The PDK used here is IHP SG13G2 with a modified .lib file: the timing, capacitance and power values were changed, while the .lef, .gds and wire RC files are unchanged. All results below are for the modified .lib, and differ from what the original PDK gives.

--- src/rtl/lp_buffer_pingpong_rd.sv ---
// Two-bank ping-pong frame buffer: gapped fixed-length frame writes fill one bank
// while the other bank is drained on request as a contiguous sop/eop burst.
module lp_buffer_pingpong_rd #(
    parameter int DATA_WIDTH = 32,
    parameter int FRAME_LEN  = 64,
    parameter int ADDR_WIDTH = 6
) (
    input  logic                  i_clk,
    input  logic                  i_reset,
    input  logic [DATA_WIDTH-1:0] i_wr_data,
    input  logic                  i_wr_vld,
    input  logic                  i_wr_sop,
    input  logic                  i_rd_req,
    output logic                  o_rd_ready,
    output logic [DATA_WIDTH-1:0] o_rd_data,
    output logic                  o_rd_vld,
    output logic                  o_rd_sop,
    output logic                  o_rd_eop,
    output logic [1:0]            o_frm_cnt,
    output logic                  o_wr_ovf,
    output logic                  o_wr_err,
    output logic                  o_rd_err
);

    localparam int CW = ADDR_WIDTH + 1;
    localparam logic [CW-1:0] FL_C  = CW'(FRAME_LEN);
    localparam logic [CW-1:0] FL_M1 = CW'(FRAME_LEN - 1);

    typedef enum logic [1:0] {B_EMPTY, B_FILLING, B_FULL, B_DRAINING} bank_state_t;
    typedef enum logic [1:0] {RD_IDLE, RD_PEND, RD_RUN} rd_state_t;

    bank_state_t bank_q [2];
    bank_state_t bank_d [2];
    rd_state_t   rd_state_q, rd_state_d;
    logic        wr_bank_q, wr_bank_d, rd_bank_q, rd_bank_d;
    logic [CW-1:0] wr_cnt_q, wr_cnt_d, rd_ptr_q, rd_ptr_d;

    logic                  ready;
    logic                  wr_en;
    logic [ADDR_WIDTH:0]   wr_addr;
    logic                  ram_rd_en;
    logic [ADDR_WIDTH:0]   ram_rd_addr;
    logic                  ovf_d, werr_d, rerr_d, vld_d, sop_d, eop_d;
    logic [1:0]            frm_cnt_d;

    logic [DATA_WIDTH-1:0] mem [0:2*(2**ADDR_WIDTH)-1];

    assign ready       = (rd_state_q == RD_IDLE) && (bank_q[0] == B_FULL || bank_q[1] == B_FULL);
    assign o_rd_ready  = ready;
    assign ram_rd_addr = {rd_bank_q, rd_ptr_q[ADDR_WIDTH-1:0]};

    always_comb begin
        bank_d[0]  = bank_q[0];
        bank_d[1]  = bank_q[1];
        rd_state_d = rd_state_q;
        wr_bank_d  = wr_bank_q;
        rd_bank_d  = rd_bank_q;
        wr_cnt_d   = wr_cnt_q;
        rd_ptr_d   = rd_ptr_q;
        wr_en      = 1'b0;
        wr_addr    = {wr_bank_q, wr_cnt_q[ADDR_WIDTH-1:0]};
        ram_rd_en  = 1'b0;
        ovf_d      = 1'b0;
        werr_d     = 1'b0;
        rerr_d     = i_rd_req && !ready;
        vld_d      = 1'b0;
        sop_d      = 1'b0;
        eop_d      = 1'b0;

        // Write side only ever touches bank[wr_bank]; a sop needs EMPTY already registered.
        if (i_wr_vld && i_wr_sop) begin
            if (bank_q[wr_bank_q] == B_EMPTY || bank_q[wr_bank_q] == B_FILLING) begin
                werr_d            = (bank_q[wr_bank_q] == B_FILLING);
                bank_d[wr_bank_q] = B_FILLING;
                wr_en             = 1'b1;
                wr_addr           = {wr_bank_q, {ADDR_WIDTH{1'b0}}};
                wr_cnt_d          = CW'(1);
            end else begin
                ovf_d = 1'b1;
            end
        end else if (i_wr_vld && bank_q[wr_bank_q] == B_FILLING) begin
            wr_en    = 1'b1;
            wr_cnt_d = wr_cnt_q + CW'(1);
            if (wr_cnt_q == FL_M1) begin
                bank_d[wr_bank_q] = B_FULL;
                wr_bank_d         = ~wr_bank_q;
            end
        end

        // Read side only touches bank[rd_bank], which the write side never sees as EMPTY/FILLING here.
        case (rd_state_q)
            RD_IDLE: begin
                if (i_rd_req && ready) begin
                    bank_d[rd_bank_q] = B_DRAINING;
                    rd_ptr_d          = '0;
                    rd_state_d        = RD_PEND;
                end
            end
            RD_PEND: begin
                ram_rd_en  = 1'b1;
                vld_d      = 1'b1;
                sop_d      = 1'b1;
                rd_ptr_d   = CW'(1);
                rd_state_d = RD_RUN;
            end
            RD_RUN: begin
                if (rd_ptr_q == FL_C) begin
                    bank_d[rd_bank_q] = B_EMPTY;
                    rd_bank_d         = ~rd_bank_q;
                    rd_state_d        = RD_IDLE;
                end else begin
                    ram_rd_en = 1'b1;
                    vld_d     = 1'b1;
                    eop_d     = (rd_ptr_q == FL_M1);
                    rd_ptr_d  = rd_ptr_q + CW'(1);
                end
            end
            default: rd_state_d = RD_IDLE;
        endcase

        frm_cnt_d = 2'(bank_d[0] == B_FULL) + 2'(bank_d[1] == B_FULL);
    end

    always_ff @(posedge i_clk) begin
        if (i_reset) begin
            bank_q[0]  <= B_EMPTY;
            bank_q[1]  <= B_EMPTY;
            rd_state_q <= RD_IDLE;
            wr_bank_q  <= 1'b0;
            rd_bank_q  <= 1'b0;
            wr_cnt_q   <= '0;
            rd_ptr_q   <= '0;
        end else begin
            bank_q[0]  <= bank_d[0];
            bank_q[1]  <= bank_d[1];
            rd_state_q <= rd_state_d;
            wr_bank_q  <= wr_bank_d;
            rd_bank_q  <= rd_bank_d;
            wr_cnt_q   <= wr_cnt_d;
            rd_ptr_q   <= rd_ptr_d;
        end
    end

    always_ff @(posedge i_clk) begin
        if (i_reset) begin
            o_rd_vld  <= 1'b0;
            o_rd_sop  <= 1'b0;
            o_rd_eop  <= 1'b0;
            o_frm_cnt <= 2'd0;
            o_wr_ovf  <= 1'b0;
            o_wr_err  <= 1'b0;
            o_rd_err  <= 1'b0;
            o_rd_data <= '0;
        end else begin
            o_rd_vld  <= vld_d;
            o_rd_sop  <= sop_d;
            o_rd_eop  <= eop_d;
            o_frm_cnt <= frm_cnt_d;
            o_wr_ovf  <= ovf_d;
            o_wr_err  <= werr_d;
            o_rd_err  <= rerr_d;
            if (ram_rd_en) begin
                o_rd_data <= mem[ram_rd_addr];
            end
        end
    end

    always_ff @(posedge i_clk) begin
        if (wr_en) begin
            mem[wr_addr] <= i_wr_data;
        end
    end

endmodule

--- config.mk ---
export PLATFORM = ihp-sg13g2
export DESIGN_NAME = lp_buffer_pingpong_rd
export DESIGN_NICKNAME = d
export VERILOG_FILES = /design/src/rtl/lp_buffer_pingpong_rd.sv
export SDC_FILE = /design/constraint.sdc
export NUM_CORES = 2
export LEC_CHECK = 0
export BUFFER_PORTS_ARGS = -buffer_cell sg13g2_buf_2
export CORE_MARGIN = 20
export CORE_UTILIZATION = 35
export CTS_CLUSTER_SIZE = 6
export DETAILED_ROUTE_END_ITERATION = 8
export GPL_TIMING_DRIVEN = 0
export LIB_FILES = /design/modified/sg13g2_stdcell_typ_1p20V_25C.lib
export PLACE_DENSITY = 0.54
export SLEW_MARGIN = 15
export SYNTH_ARGS = -nofsm -noshare
export SYNTH_HDL_FRONTEND = slang
export SYNTH_MEMORY_MAX_BITS = 65536
export SYNTH_SLANG_ARGS = --single-unit
--- constraint.sdc ---
create_clock -name i_clk -period 2.92 [get_ports i_clk]
set_clock_uncertainty 0.1 [all_clocks]
set_input_delay 0.73 -clock i_clk [delete_from_list [all_inputs] [get_ports i_clk]]
set_output_delay 0.73 -clock i_clk [all_outputs]
set_load 0.01 [all_outputs]
--- ihp-sg13g2_excerpts/config.mk ---
# Excerpt of ihp-sg13g2/config.mk
# The design's config.mk overrides what is set with ?=.
export DONT_USE_CELLS += \
sg13g2_lgcp_1 \
sg13g2_sighold \
sg13g2_slgcp_1 \
sg13g2_dfrbp_2
export MIN_ROUTING_LAYER    ?= Metal2
export MAX_ROUTING_LAYER    ?= Metal5
--- ihp-sg13g2_excerpts/tech.lef ---
# Excerpt of ihp-sg13g2/lef/sg13g2_tech.lef
LAYER Metal1
  TYPE ROUTING ;
  DIRECTION HORIZONTAL ;
  PITCH 0.42 ;
  WIDTH 0.16 ;
END Metal1
LAYER Metal2
  TYPE ROUTING ;
  DIRECTION VERTICAL ;
  PITCH 0.48 ;
  WIDTH 0.20 ;
END Metal2
LAYER Metal3
  TYPE ROUTING ;
  DIRECTION HORIZONTAL ;
  PITCH 0.42 ;
  WIDTH 0.20 ;
END Metal3
LAYER Metal4
  TYPE ROUTING ;
  DIRECTION VERTICAL ;
  PITCH 0.48 ;
  WIDTH 0.20 ;
END Metal4
LAYER Metal5
  TYPE ROUTING ;
  DIRECTION HORIZONTAL ;
  PITCH 0.42 ;
  WIDTH 0.20 ;
END Metal5
# Excerpt of ihp-sg13g2/lef/sg13g2_stdcell.lef
SITE CoreSite
  CLASS CORE ;
  SIZE 0.48 BY 3.78 ;
END CoreSite
--- ihp-sg13g2_excerpts/setRC.tcl ---
# Excerpt of ihp-sg13g2/setRC.tcl
# kohm/um and pF/um, for estimates until the routed wires are extracted.
set_layer_rc -layer Metal2 -resistance 2.53519E-03 -capacitance 1.69121E-04
set_layer_rc -layer Metal3 -resistance 1.54329E-03 -capacitance 1.82832E-04
set_layer_rc -layer Metal4 -resistance 6.31424E-04 -capacitance 1.66454E-04
set_layer_rc -layer Metal5 -resistance 6.84051E-04 -capacitance 8.57431E-05
set_wire_rc -signal -resistance 2.07259E-03 -capacitance 1.73072E-04
set_wire_rc -clock -resistance 2.48603E-03 -capacitance 1.44812E-04
--- ihp-sg13g2_excerpts/modified/cells.lib ---
/* Modified .lib (not the original IHP SG13G2 values) */
/* Excerpt of the modified library that the flow read. It holds, for a selection of cell families,
   the type with the most instances after synthesis. Some cells of the worst setup path after
   synthesis are included. Delay tables are given for some arcs of that path, cut to the rows and
   columns near its slews and loads. Where several tables fit an arc's edges, the slowest sets its
   delay; tables that set no delay on this path are left out. Further tables are examples, with
   their first few index points only. Other cells, attributes and tables are omitted. */
/* /design/modified/sg13g2_stdcell_typ_1p20V_25C.lib (modified) */
library (sg13g2_stdcell_typ_1p20V_25C) {
  delay_model : table_lookup;
  capacitive_load_unit (1,pf);
  leakage_power_unit : "1pW";
  time_unit : "1ns";
  voltage_unit : "1V";
  nom_voltage : 1.2;
  power_lut_template (POWER_7x7ds1) {
    variable_1 : input_transition_time;
    variable_2 : total_output_net_capacitance;
  }
  lu_table_template (TIMING_DELAY_7x7ds1) {
    variable_1 : input_net_transition;
    variable_2 : total_output_net_capacitance;
  }
  power_lut_template (passive_POWER_7x1ds1) {
    variable_1 : input_transition_time;
  }
  cell (sg13g2_a22oi_1) {
    area : 10.8486;
    cell_leakage_power : 149.974;
    pin (Y) {
      direction : "output";
      function : "!((A1*A2)+(B1*B2))";
      max_capacitance : 0.3;
      timing () {
        related_pin : "A1";
        timing_sense : negative_unate;
        timing_type : combinational;
        cell_rise (TIMING_DELAY_7x7ds1) {
          index_1 ("0.0186, 0.0966, 0.174");
          index_2 ("0.001, 0.0234");
          values ( \
            "0.0816537, 0.28018", \
            "0.123862, 0.330473", \
            "0.148962, 0.372334" \
          );
        }
      }
    }
    pin (A1) {
      direction : "input";
      capacitance : 0.0030105;
    }
    pin (A2) {
      direction : "input";
      capacitance : 0.00300282;
    }
    pin (B1) {
      direction : "input";
      capacitance : 0.00294673;
    }
    pin (B2) {
      direction : "input";
      capacitance : 0.00292493;
    }
  }
  cell (sg13g2_and2_1) {
    area : 9.072;
    cell_leakage_power : 107.336;
    pin (X) {
      direction : "output";
      function : "(A*B)";
      max_capacitance : 0.3;
      timing () {
        related_pin : "A";
        timing_sense : positive_unate;
        timing_type : combinational;
        cell_rise (TIMING_DELAY_7x7ds1) {
          index_1 ("0.0186, 0.0966");
          index_2 ("0.001, 0.0234");
          values ( \
            "0.0755791, 0.153993", \
            "0.112275, 0.191799" \
          );
        }
      }
    }
    pin (A) {
      direction : "input";
      capacitance : 0.0022883;
    }
    pin (B) {
      direction : "input";
      capacitance : 0.00228251;
    }
  }
  cell (sg13g2_buf_1) {
    area : 7.2576;
    cell_leakage_power : 99.2853;
    pin (X) {
      direction : "output";
      function : "A";
      max_capacitance : 0.3;
      internal_power () {
        related_pin : "A";
        rise_power (POWER_7x7ds1) {
          index_1 ("0.0186, 0.0966");
          index_2 ("0.001, 0.0234, 0.039");
          values ( \
            "0.00577156, 0.00618566, 0.00617503", \
            "0.00549748, 0.0058369, 0.00591447" \
          );
        }
      }
    }
    pin (A) {
      direction : "input";
      capacitance : 0.00187861;
    }
  }
  cell (sg13g2_buf_2) {
    area : 9.072;
    pin (X) {
      direction : "output";
      function : "A";
      max_capacitance : 0.6;
      timing () {
        related_pin : "A";
        timing_sense : positive_unate;
        timing_type : combinational;
        cell_rise (TIMING_DELAY_7x7ds1) {
          index_1 ("0.0186, 0.0966, 0.174");
          index_2 ("0.001, 0.0468");
          values ( \
            "0.0571897, 0.128726", \
            "0.0953786, 0.168017", \
            "0.120088, 0.194238" \
          );
        }
      }
    }
    pin (A) {
      direction : "input";
      capacitance : 0.00217399;
    }
  }
  cell (sg13g2_dfrbpq_1) {
    area : 48.9888;
    cell_leakage_power : 311.415;
    pin (Q) {
      direction : "output";
      function : "IQ";
      max_capacitance : 0.3;
      timing () {
        related_pin : "CLK";
        timing_sense : non_unate;
        timing_type : rising_edge;
        cell_rise (TIMING_DELAY_7x7ds1) {
          index_1 ("0.0186, 0.0966");
          index_2 ("0.001, 0.0234, 0.039");
          values ( \
            "0.298556, 0.423172, 0.505906", \
            "0.370317, 0.496031, 0.578986" \
          );
        }
      }
    }
    pin (CLK) {
      direction : "input";
      capacitance : 0.00249271;
      internal_power () {
        rise_power (passive_POWER_7x1ds1) {
          index_1 ("0.0186, 0.0966, 0.174");
          values ( \
            "0.0114887, 0.0110869, 0.0111144" \
          );
        }
      }
    }
    pin (D) {
      direction : "input";
      capacitance : 0.00127766;
    }
    pin (RESET_B) {
      direction : "input";
      capacitance : 0.00457799;
    }
    ff (IQ,IQN) {
      clear : "RESET_B'";
      clocked_on : "CLK";
      next_state : "D";
    }
  }
  cell (sg13g2_inv_1) {
    area : 5.4432;
    cell_leakage_power : 63.6332;
    pin (Y) {
      direction : "output";
      function : "!(A)";
      max_capacitance : 0.3;
      timing () {
        related_pin : "A";
        timing_sense : negative_unate;
        timing_type : combinational;
        cell_rise (TIMING_DELAY_7x7ds1) {
          index_1 ("0.0186, 0.0966");
          index_2 ("0.001, 0.0234");
          values ( \
            "0.0265285, 0.109517", \
            "0.0513851, 0.164319" \
          );
        }
      }
    }
    pin (A) {
      direction : "input";
      capacitance : 0.00255203;
    }
  }
  cell (sg13g2_mux2_1) {
    area : 18.144;
    cell_leakage_power : 214.315;
    pin (X) {
      direction : "output";
      function : "(!S*A0)+(S*A1)";
      max_capacitance : 0.3;
      timing () {
        related_pin : "S";
        timing_sense : negative_unate;
        timing_type : combinational;
        when : "(A0 * !A1)";
        cell_fall (TIMING_DELAY_7x7ds1) {
          index_1 ("0.0186, 0.0966, 0.174");
          index_2 ("0.001, 0.0234");
          values ( \
            "0.176031, 0.259949", \
            "0.21843, 0.302256", \
            "0.245448, 0.329124" \
          );
        }
      }
      internal_power () {
        related_pin : "S";
        rise_power (POWER_7x7ds1) {
          index_1 ("0.0186, 0.0966");
          index_2 ("0.001, 0.0234, 0.039");
          values ( \
            "0.0112552, 0.0117271, 0.0117612", \
            "0.0111419, 0.0115899, 0.0116624" \
          );
        }
      }
    }
    pin (A0) {
      direction : "input";
      capacitance : 0.00294738;
    }
    pin (A1) {
      direction : "input";
      capacitance : 0.00305769;
    }
    pin (S) {
      direction : "input";
      capacitance : 0.00535333;
    }
  }
  cell (sg13g2_nand2_2) {
    area : 10.8864;
    pin (Y) {
      direction : "output";
      function : "!(A*B)";
      max_capacitance : 0.6;
      timing () {
        related_pin : "B";
        timing_sense : negative_unate;
        timing_type : combinational;
        cell_fall (TIMING_DELAY_7x7ds1) {
          index_1 ("0.0186, 0.0966");
          index_2 ("0.001, 0.0468");
          values ( \
            "0.0459495, 0.182463", \
            "0.078577, 0.23311" \
          );
        }
      }
    }
    pin (A) {
      direction : "input";
      capacitance : 0.00531204;
    }
    pin (B) {
      direction : "input";
      capacitance : 0.00542747;
    }
  }
  cell (sg13g2_nand2b_1) {
    area : 9.072;
    cell_leakage_power : 82.3155;
    pin (Y) {
      direction : "output";
      function : "!(!A_N*B)";
      max_capacitance : 0.3;
    }
    pin (A_N) {
      direction : "input";
      capacitance : 0.00213007;
    }
    pin (B) {
      direction : "input";
      capacitance : 0.0028741;
    }
  }
  cell (sg13g2_nor2_1) {
    area : 7.2576;
    cell_leakage_power : 59.7049;
    pin (Y) {
      direction : "output";
      function : "!(A+B)";
      max_capacitance : 0.3;
    }
    pin (A) {
      direction : "input";
      capacitance : 0.00325353;
    }
    pin (B) {
      direction : "input";
      capacitance : 0.00312339;
    }
  }
  cell (sg13g2_nor3_1) {
    area : 9.072;
    pin (Y) {
      direction : "output";
      function : "!(A+B+C)";
      max_capacitance : 0.3;
      timing () {
        related_pin : "C";
        timing_sense : negative_unate;
        timing_type : combinational;
        cell_rise (TIMING_DELAY_7x7ds1) {
          index_1 ("0.0186, 0.0966");
          index_2 ("0.001, 0.0234, 0.039");
          values ( \
            "0.0830047, 0.386414, 0.592701", \
            "0.120691, 0.430833, 0.63793" \
          );
        }
      }
    }
    pin (A) {
      direction : "input";
      capacitance : 0.00322175;
    }
    pin (B) {
      direction : "input";
      capacitance : 0.00323382;
    }
    pin (C) {
      direction : "input";
      capacitance : 0.00310167;
    }
  }
  cell (sg13g2_o21ai_1) {
    area : 9.072;
    cell_leakage_power : 130.439;
    pin (Y) {
      direction : "output";
      function : "!((A1+A2)*B1)";
      max_capacitance : 0.3;
      timing () {
        related_pin : "A1";
        timing_sense : negative_unate;
        timing_type : combinational;
        cell_rise (TIMING_DELAY_7x7ds1) {
          index_1 ("0.0186, 0.0966");
          index_2 ("0.001, 0.0234, 0.039");
          values ( \
            "0.0795414, 0.266116, 0.393871", \
            "0.113464, 0.304678, 0.43277" \
          );
        }
      }
    }
    pin (A1) {
      direction : "input";
      capacitance : 0.0030344;
    }
    pin (A2) {
      direction : "input";
      capacitance : 0.00300654;
    }
    pin (B1) {
      direction : "input";
      capacitance : 0.00288867;
    }
  }
  cell (sg13g2_or2_1) {
    area : 9.072;
    cell_leakage_power : 73.5328;
    pin (X) {
      direction : "output";
      function : "(A+B)";
      max_capacitance : 0.3;
      timing () {
        related_pin : "A";
        timing_sense : positive_unate;
        timing_type : combinational;
        cell_rise (TIMING_DELAY_7x7ds1) {
          index_1 ("0.0186, 0.0966, 0.174");
          index_2 ("0.001, 0.0234, 0.039");
          values ( \
            "0.0653854, 0.141916, 0.192298", \
            "0.108495, 0.185632, 0.236076", \
            "0.136297, 0.214442, 0.264838" \
          );
        }
      }
    }
    pin (A) {
      direction : "input";
      capacitance : 0.00261688;
    }
    pin (B) {
      direction : "input";
      capacitance : 0.00243495;
    }
  }
  cell (sg13g2_tiehi) {
    area : 7.2576;
    cell_leakage_power : 35.4203;
    pin (L_HI) {
      direction : "output";
      function : "1";
    }
  }
  cell (sg13g2_xnor2_1) {
    area : 14.5152;
    cell_leakage_power : 128.546;
    pin (Y) {
      direction : "output";
      function : "!(A^B)";
      max_capacitance : 0.3;
      timing () {
        related_pin : "A";
        timing_sense : non_unate;
        timing_type : combinational;
        cell_rise (TIMING_DELAY_7x7ds1) {
          index_1 ("0.0186, 0.0966");
          index_2 ("0.001, 0.0234, 0.039");
          values ( \
            "0.0647314, 0.221834, 0.328853", \
            "0.097506, 0.260114, 0.367566" \
          );
        }
      }
    }
    pin (A) {
      direction : "input";
      capacitance : 0.00612775;
    }
    pin (B) {
      direction : "input";
      capacitance : 0.00554626;
    }
  }
}
# results with the modified .lib
======== The excerpt's cells in the synthesized netlist ========
cells by type
  cell type                      number  area of all instances (um2)
  mux2_1                         4264    77366.0
  dfrbpq_1                       4159    203744.4
  buf_1                          549     3984.4
  o21ai_1                        268     2431.3
  nand2b_1                       213     1932.3
  buf_2                          193     1750.9
  nor2_1                         171     1241.0
  a22oi_1                        163     1768.3
  nor3_1                         69      626.0
  and2_1                         32      290.3
  nand2_2                        30      326.6
  or2_1                          23      208.7
  inv_1                          20      108.9
  xnor2_1                        3       43.5
  tiehi                          1       7.3
  types not in the excerpt (24)  2401    58309.4
  total                          12559   354139.3

======== Cell delays on the worst setup path before layout ========
No wires, ideal clock.
start of the path
  path kind ............................... input-to-reg
  input arrival ........................... 0.7300 ns
arcs
  cell type  arc       edge in and out  input transition (ns)  load capacitance (pF)  cell delay (ns)  arrival at the output (ns)
  nor2b_1    B_N to Y  rise to rise     0.0000                 0.0059                 0.1398           0.8698
  nor2b_2    B_N to Y  rise to rise     0.1013                 0.0072                 0.2062           1.0760
  buf_8      A to X    rise to rise     0.0837                 0.0207                 0.0972           1.1732
  nand2_2    B to Y    rise to fall     0.0274                 0.0147                 0.0910           1.2642
  nor3_1     C to Y    fall to rise     0.0786                 0.0022                 0.1286           1.3929
  buf_2      A to X    rise to rise     0.1164                 0.0242                 0.1387           1.5316
  buf_8      A to X    rise to rise     0.0641                 0.0416                 0.0958           1.6274
  and2_1     A to X    rise to rise     0.0365                 0.0072                 0.1059           1.7334
  buf_8      A to X    rise to rise     0.0510                 0.0325                 0.0856           1.8190
  buf_8      A to X    rise to rise     0.0316                 0.0540                 0.0846           1.9036
  mux2_1     S to X    rise to fall     0.0413                 0.0013                 0.1894           2.0930
end of the path
  arrival ................................. 2.0930 ns
  required time ........................... 2.5805 ns
  setup slack ............................. 0.4875 ns

# results with the modified .lib
==> qor.yml <==
run_status:
  status: "complete, but fails checks"
  violations: "max-fanout violations, negative setup slack"
sta:
  setup_slack_ps: -1270
  fin_crit_sh: 1.435
  rsz0062_at_grt: "true"
  period_needed_ps: 4190
  drv_fanout: 43
  hold_violations: 0
  final_max_slew_viol_count: 0
  fmax_mhz: 238.7
  setup_viol: 2537
  relSlewSlack: 0.4462
  worst_slew_pin_slew_ps: 1389
  holdWs_ps: 449.7
clock_tree:
  cts_inserted_buffers: 891
  clock_sinks: 4159
  cts-root-buf: "buf_16"
  htreeDepth: 7
  cts_tree: "done"
  path_clk_slew_ps: 20
  clock_latency_ps: 630
  clockBufferDepth: 5
place:
  gp_congestion: 0.6075
  dp_hpwl_mm: 1390
  place_inst: 18090
  dpl_worst_slack_ps: -5359
  io_buffers: 43
  placed_area_mm2: 0.3969
worst_setup_path:
  crit_family: "compound AO/OA/AOI/OAI gates"
  slowest_delay_ps: 800
  path_class: "reg2reg"
  path_cells: "buf_8 -> buf_8 -> buf_16 -> buf_8 -> buf_16 -> buf_4 -> buf_8 -> buf_8 -> o21ai_1 -> a221oi_1 -> a221oi_1 -> nand3_1 -> a221oi_1 -> nor3_1"
  cp_common_cell: "buf_8"
  critPathArrivalTime_ps: 4370
  critPathSlowestCell: "a221oi_1"
  cp-start-kind: "flip-flop"
  end_kind: "flip-flop"
  cp_num_buf_inv: 8
  critPathRequiredTime_ps: 3100
  cp_max_fo: 8
synthesis:
  synth.avg_cell_area_um2: 28.20
  synthCells: 12560
  synthTopCellsByArea: "dfrbpq_1 58%, mux2_1 22%, mux4_1 11%"
  synth_ff_type: "dfrbpq_1"
  yosysSeqAreaShare: 0.5753
  synth_largest_area_cell: "dfrbpq_1"
  synth_most_common_cell: "mux2_1"
  synth_area_mm2: 0.3541
  synth.cells.most_frequent: "4,264 x mux2_1, 4,159 x dfrbpq_1, 1,001 x mux4_1, 549 x buf_1, 503 x buf_4"
  synth_seq_cells: 4159
  ys_types: 39
  synth_top_area_frac: 0.5753
  ys_warn_count: 1
final_layout:
  fin_nets: 19510
  stdcell_count: 19700
  finish.instance_area_mm2: 0.4612
  drive_above_1_share: 0.1491
  fill_cells: 54840
  area_growth_pct: 30.22
global_routing:
  grt_pass1_wl_mm: 2071
  grt_max_degree: 17
  grt_pass1_vias: 133900
  antenna_found_initial: 127
  grt_overflow: 0
  grt_usage: 0.1977
route:
  vias_per_cell: 7.502
  firstDrtPassIters: 6
  drt_iter0_drc: 20850
  drt-wirelength-per-cell_um: 88.72
  vias: 147800
  final_antenna_net_count: 0
  drc: 0
  totalWireLength_mm: 1748
die:
  dieArea_mm2: 1.094
  taps: 0
  initial_utilization: 0.3516
  die_h_mm: 1.046
  rows: 265
  core_region_area_mm2: 1.007
  dieWidth_mm: 1.046
  ios: 78
pwr:
  vdd_drop_max_uv: 11290
  cellPowerDensity_mw_per_mm2: 328.3
  p_total_mw: 151.4
  p_leak_nw: 24450
hold_path:
  min_path_type: "in2reg"
job:
  cap_violations: 0
## flip-flops by register name, indices dropped and copies added (netlist names), 2 cells and up, named ones only
name	flops
bank_q	4
o_rd_data	32
rd_ptr_q	7
o_frm_cnt	2
mem	4096
wr_cnt_q	7
rd_state_q	2
## logic make-up (layout without fill, tap and decap cells)
group,after synthesis,in the layout,share of synthesized area
muxes,5267,5267,0.3263
DFF,4159,4159,0.5753
buffers and inverters,1541,4350,0.05572
and+or+nand+nor,964,964,0.02393
AOI/OAI and AO/OA,624,624,0.01862
xor gates and xnor gates,3,3,0.0001230
other,1,4335,0.00002049
## placed cells by master (no fill, tap or decap), types with 152 or more instances in the layout
master / Yosys / layout
a22oi_1: 163 / 163
antennanp: 0 / 176
buf_1: 549 / 1619
buf_16: 5 / 1330
buf_2: 193 / 365
buf_4: 503 / 510
buf_8: 269 / 503
dfrbpq_1: 4159 / 4159
mux2_1: 4264 / 4251
mux4_1: 1001 / 1001
nand2_1: 211 / 179
nand2b_1: 213 / 213
nor2_1: 171 / 152
o21ai_1: 268 / 268
tiehi: 1 / 4159
## power by group
part / total [mW] / internal, mW / switching, mW
Combinational: 2.92 / 0.792 / 2.12
Sequential: 81.0 / 80.9 / 0.172
Clock: 67.4 / 47.4 / 20.0
## per-stage QoR
stage	setup TNS, ps	utilization
floorplan	0	-
global placement	-188280	0.3819
detailed placement	-2095760	0.3940
CTS	-347820	0.4521
global route	-535530	0.4571
finish	-444590	0.4578
## area by class of cell
class                           count  area (um^2)  area share
Clock buffer                      946        42890     0.09300
Multi-Input combinational cell   6858       131500      0.2851
Sequential cell                  4159       203700      0.4418
Buffer                           1512        25240     0.05473
Tie cell                         4159        30180     0.06545
Clock inverter                      1        7.258  0.00001574
Inverter                           22        127.0   0.0002754
Antenna cell                      176        958.0    0.002077
Timing Repair Buffer             1869        26530     0.05752
## what timing repair did
item	CTS	global route
pin swaps	175	142
hold buffers	0	0
endpoints found under the setup margin	2564	2914
gates cloned	0	0
setup buffers	344	161
resized for setup	1477	445
## path summary, 6_finish.rpt
| check | from | endpoint | slack [ps] | cells after the start |
|---|---|---|---|---|
| worst max-delay path | rd_ptr_q[1] | o_rd_data[3] | -1270 | 14 |
| worst min-delay path | i_reset | o_rd_err | 450 | 2 |
| worst max register to register | rd_ptr_q[1] | o_rd_data[3] | -1270 | 14 |
| worst min register to register | mem[81][30] | mem[81][30] | 450 | 1 |
## layer usage
metal | routed length (um) | global-route usage
Metal5 | 76900 | 0.02585
Metal4 | 234200 | 0.06742
Metal3 | 772500 | 0.3241
Metal2 | 664300 | 0.3808
Note: power is estimated with default switching activity, not from simulation.
